==> src/rtl/isqrt_pkg.sv <==
// Shared widths and state encoding for the sequential integer square root.
`timescale 1ns/1ps
package isqrt_pkg;
  localparam int ISQRT_W = 16;
  localparam int ROOT_W  = ISQRT_W / 2;
  localparam int REM_W   = ISQRT_W / 2 + 1;
  // {r,d} is REM_W+2 bits; the trial difference must span it
  localparam int TRIAL_W = REM_W + 2;
  localparam int CNT_W   = $clog2(ROOT_W);

  typedef enum logic [1:0] {
    IDLE = 2'd0,
    CALC = 2'd1,
    DONE = 2'd2
  } isqrt_state_t;
endpackage

==> src/rtl/isqrt_step.sv <==
// One restoring square-root digit step: trial subtract {q,01} from {r,d}
// via lookahead add of the inverted operand; keep the difference if >= 0.
`timescale 1ns/1ps
module isqrt_step
  import isqrt_pkg::*;
(
  input  logic [REM_W-1:0]  r,
  input  logic [ROOT_W-1:0] q,
  input  logic [1:0]        d,
  output logic [REM_W-1:0]  r_nxt,
  output logic [ROOT_W-1:0] q_nxt
);
  logic [TRIAL_W-1:0] rd, qd, gen, prp, sum;
  logic [TRIAL_W:0]   cy;
  logic               non_neg;

  assign rd  = {r, d};
  assign qd  = {{(TRIAL_W-ROOT_W-2){1'b0}}, q, 2'b01};
  assign gen = rd & ~qd;
  assign prp = rd ^ ~qd;

  // Each carry formed directly from g/p terms and the carry-in of 1
  always_comb begin
    logic acc, pp;
    cy = '0;
    cy[0] = 1'b1;
    for (int i = 0; i < TRIAL_W; i++) begin
      acc = 1'b0;
      pp  = 1'b1;
      for (int j = i; j >= 0; j--) begin
        acc = acc | (pp & gen[j]);
        pp  = pp & prp[j];
      end
      cy[i+1] = acc | pp;
    end
  end

  assign sum     = prp ^ cy[TRIAL_W-1:0];
  assign non_neg = cy[TRIAL_W];
  assign r_nxt   = non_neg ? sum[REM_W-1:0] : rd[REM_W-1:0];
  assign q_nxt   = {q[ROOT_W-2:0], non_neg};
endmodule

==> src/rtl/isqrt_seq.sv <==
// Sequential 16-bit integer square root: one root bit per cycle,
// valid/ready on both sides, result held until consumed.
`timescale 1ns/1ps
module isqrt_seq
  import isqrt_pkg::*;
(
  input  logic               clk_i,
  input  logic               rst_n_i,
  input  logic [ISQRT_W-1:0] X_i,
  input  logic               in_valid_i,
  output logic               in_ready_o,
  output logic [ROOT_W-1:0]  root_o,
  output logic [REM_W-1:0]   rem_o,
  output logic               out_valid_o,
  input  logic               out_ready_i
);
  isqrt_state_t       state;
  logic [ISQRT_W-1:0] x_sh;
  logic [ROOT_W-1:0]  q, q_nxt;
  logic [REM_W-1:0]   r, r_nxt;
  logic [CNT_W-1:0]   k;

  isqrt_step u_step (
    .r     (r),
    .q     (q),
    .d     (x_sh[ISQRT_W-1 -: 2]),
    .r_nxt (r_nxt),
    .q_nxt (q_nxt)
  );

  // Control FSM plus datapath registers; outputs are all registered
  always_ff @(posedge clk_i or negedge rst_n_i) begin
    if (!rst_n_i) begin
      state       <= IDLE;
      x_sh        <= '0;
      q           <= '0;
      r           <= '0;
      k           <= '0;
      root_o      <= '0;
      rem_o       <= '0;
      in_ready_o  <= 1'b1;
      out_valid_o <= 1'b0;
    end else begin
      case (state)
        IDLE: if (in_valid_i) begin
          x_sh       <= X_i;
          q          <= '0;
          r          <= '0;
          k          <= CNT_W'(ROOT_W - 1);
          in_ready_o <= 1'b0;
          state      <= CALC;
        end
        CALC: begin
          r    <= r_nxt;
          q    <= q_nxt;
          x_sh <= x_sh << 2;
          if (k == '0) begin
            root_o      <= q_nxt;
            rem_o       <= r_nxt;
            out_valid_o <= 1'b1;
            state       <= DONE;
          end else begin
            k <= k - 1'b1;
          end
        end
        DONE: if (out_ready_i) begin
          out_valid_o <= 1'b0;
          in_ready_o  <= 1'b1;
          state       <= IDLE;
        end
        default: state <= IDLE;
      endcase
    end
  end
endmodule

==> config.mk <==
export PLATFORM = ihp-sg13g2
export DESIGN_NAME = isqrt_seq
export DESIGN_NICKNAME = d
export VERILOG_FILES = /design/src/rtl/isqrt_pkg.sv /design/src/rtl/isqrt_step.sv /design/src/rtl/isqrt_seq.sv
export SDC_FILE = /design/constraint.sdc
export NUM_CORES = 1
export LEC_CHECK = 0
export BUFFER_PORTS_ARGS = -buffer_cell sg13g2_buf_2
export CORE_MARGIN = 25
export CORE_UTILIZATION = 39
export DETAILED_ROUTE_END_ITERATION = 7
export HOLD_SLACK_MARGIN = 0.1
export PLACE_DENSITY_LB_ADDON = 0.2
export SYNTH_ARGS = -nofsm -noshare
export SYNTH_HDL_FRONTEND = slang
export SYNTH_SLANG_ARGS = --single-unit
export TNS_END_PERCENT = 5
==> constraint.sdc <==
create_clock -name clk_i -period 3.49 [get_ports clk_i]
set_input_delay 0.1745 -clock clk_i [delete_from_list [all_inputs] [get_ports clk_i]]
set_output_delay 0.1745 -clock clk_i [all_outputs]
set_load 0.02 [all_outputs]
==> results.cfg <==
[clock_network]
insertion_delay_ps = 330
cts_buffer_depth = 2
path_clk_slew_ps = 30
htree_levels = 4
cts_resized = 0
clockRootBuffer = buf_4
numCtsBuffers = 17
clkSinkCount = 57
cts_tree = done

[floorplan]
tap_cells = 0
die_w_um = 174
dieArea_um2 = 30400
start_util_pct = 40.3
core_area_um2 = 14900
ioPinCount = 39
dieHeight_um = 174
rows = 32

[final_layout]
nets = 498
syn_to_final_growth_pct = 17.8
fill_cells = 890
final_common_cell = dfrbpq_1
layout_common_cells = dfrbpq_1, buf_1, buf_2
n_antenna_cell = 0
drive_gt1_share_pct = 12.8

[route]
routedLengthmetal2_um = 6380
post_drt_wl_per_cell_um = 25.4
drt_pre_antenna_iters = 4
metal4WireLength_um = 287
wirelength_um = 12300
viasPerCell = 6.27
drc = 0
drt_iter0_drc = 148
dr_wl_metal3_um = 5590
route.vias.total = 3026
postRouteAntennaNets = 0

[setup_path]
cp_cell_sequence = nor2b_1 > o21ai_1 > a21oi_2 > o21ai_1 > o21ai_1 > buf_1 > buf_1 > or4_1 > nand3_1
startpoint_type = flip-flop
crit_top_cell = o21ai_1
crit_type = flip-flop to flip-flop
crit_fanout = 8
crit_required_ps = 3690
arrival_ps = 1950
worstSetupEndpointType = flip-flop
cpPeakStageDelay_ps = 280
crit_slowest_cell = o21ai_1

[global_routing]
track_usage_pct = 5.52
antenna_found_initial = 0
grt_max_degree = 17
overflow = 0
grt_pass1_wl_um = 19500
grt_pass1_vias = 3083

[yosys]
synth_area_leaders = dfrbpq_1, o21ai_1, nand3_1
synth.largest_area_cell = dfrbpq_1
yosysWarnings = 1
syn_area_um2 = 6020
yosysTopAreaCellShare_pct = 46.4
syn_area_per_cell_um2 = 15.7
ys_ff_latch = 57
synthesis.instances = 383
yosysSeqAreaShare_pct = 46.4
synth_nets = 403
ys_types = 33

[timing]
tns_ps = 0
worst_pin_slew_ps = 348
report.final.slew_viol_count = 0
setup-violations-final = 0
drv_fanout = 1
finalCriticalPeriod_ps = 1750
slew_headroom_pct = 86.1
fin_crit_sh_pct = 50.3
fmax_mhz = 570
clock_skew_ps = 2.70
grt_setup_unrepaired = no
hold_violations = 0

[run_status]
status = complete, but fails checks
violations = max-fanout violations

[run]
maxCapViolations = 0

[hold_path]
hp-class = flip-flop to flip-flop

[placed_design]
port_buffers = 38
place_congestion = 0.476
place_hpwl_um = 9110

[power_and_ir_drop]
powerDensity_nw_per_um2 = 487
finalPower_w = 0.00346
ir_worst_vdd_mv = 5.49
p_leak_nw = 529
-- worst paths after layout --
path	from	end	slack, ps	depth (start not counted)
min in group asynchronous	rst_n_i	x_sh[12]$_DFFE_PN0P_	420	2
worst max register to register	q[2]$_DFFE_PN0P_	rem_o[2]$_DFFE_PN0P_	1740	9
worst min register to register	root_o[4]$_DFFE_PN0P_	root_o[4]$_DFFE_PN0P_	280	2
max in group asynchronous	rst_n_i	q[4]$_DFFE_PN0P_	2330	5
worst min-delay path	root_o[4]$_DFFE_PN0P_	root_o[4]$_DFFE_PN0P_	280	2
worst max-delay path	q[2]$_DFFE_PN0P_	rem_o[2]$_DFFE_PN0P_	1740	9
-- flip-flops by register name, summed over array words and instances, names as in the netlist --
| name | cells |
|---|---|
| in_ready_o | 1 |
| k | 3 |
| out_valid_o | 1 |
| q | 8 |
| r | 9 |
| rem_o | 9 |
| root_o | 8 |
| state | 2 |
| x_sh | 16 |
-- worst max-delay path, delay by kind of cell (launching register included) --
family / cells / cell delay, ps
buf+inv: 2 / 410
simple gates: 3 / 380
compound gates: 4 / 590
flops: 1 / 240
-- final cells by class --
| type | count | area, um2 | share of cell area, % |
|---|---|---|---|
| repair buffers | 104 | 996 | 14.0 |
| clock buffers | 17 | 392 | 5.53 |
| clock inverters | 7 | 38.1 | 0.537 |
| inverters | 21 | 116 | 1.64 |
| multi-input cells | 277 | 2760 | 38.9 |
| flip-flops and latches | 57 | 2790 | 39.4 |
-- cell families after synthesis --
| logic type | share of synthesized area, % |
|---|---|
| compound gates | 16.9 |
| xor+xnor | 1.21 |
| buf+inv | 7.81 |
| flops | 46.4 |
| mux | 1.51 |
| simple gates | 26.2 |
-- power by group --
| group | total (W) | switching [W] | internal, W |
|---|---|---|---|
| Sequential | 0.00146 | 0.000142 | 0.00132 |
| Clock | 0.000548 | 0.000197 | 0.000350 |
| Combinational | 0.00145 | 0.000875 | 0.000573 |
-- synthesized netlist by cell type --
cell           count
nand3b_1           3
inv_1             20
nor4_1             2
xnor2_1            5
buf_4              6
nor2b_1           11
a221oi_1          13
nor4_2             1
mux2_1             5
a21o_1             5
or4_1             11
buf_2              1
buf_8              6
a21oi_1           27
nor3_1            14
nand3_1           31
nand2b_1          12
and3_1             1
nand4_1            7
nand2_2            1
a21oi_2            2
nor2_1            11
inv_2              1
a21o_2             2
or2_1              2
o21ai_1           34
dfrbpq_1          57
nand2_1           33
dlygate4sd2_1      1
or3_1              3
and2_1            27
buf_1             14
a22oi_1           14
-- metal layers --
layer / part of all wire [%] / track usage (%) / vias up
Metal1: - / - / 1600
Metal3: 46 / 9.09 / 38
Metal4: 2.3 / 0 / 2
Metal2: 52 / 13.5 / 1386
Metal5: 0.13 / 0 / -
-- per-stage QoR --
stage,utilization [%],std cells,cell area (um2),setup slack [ps],hold slack [ps]
CTS,47.5,483,7090,1750,285
detailed placement,42.6,440,6350,1780,276
finish,47.5,483,7090,1740,280
global route,47.5,483,7090,1580,292
floorplan,-,383,6020,2240,262
global placement,42.6,440,6350,1880,273
-- repair_timing --
| action | in CTS | in global routing |
|---|---|---|
| setup buffers | 0 | 0 |
| hold buffers | 19 | 0 |
| endpoints found under the hold margin | 22 | 0 |
| endpoints found under the setup margin | 0 | 0 |
No activity file was read; power rests on OpenSTA's default activity.
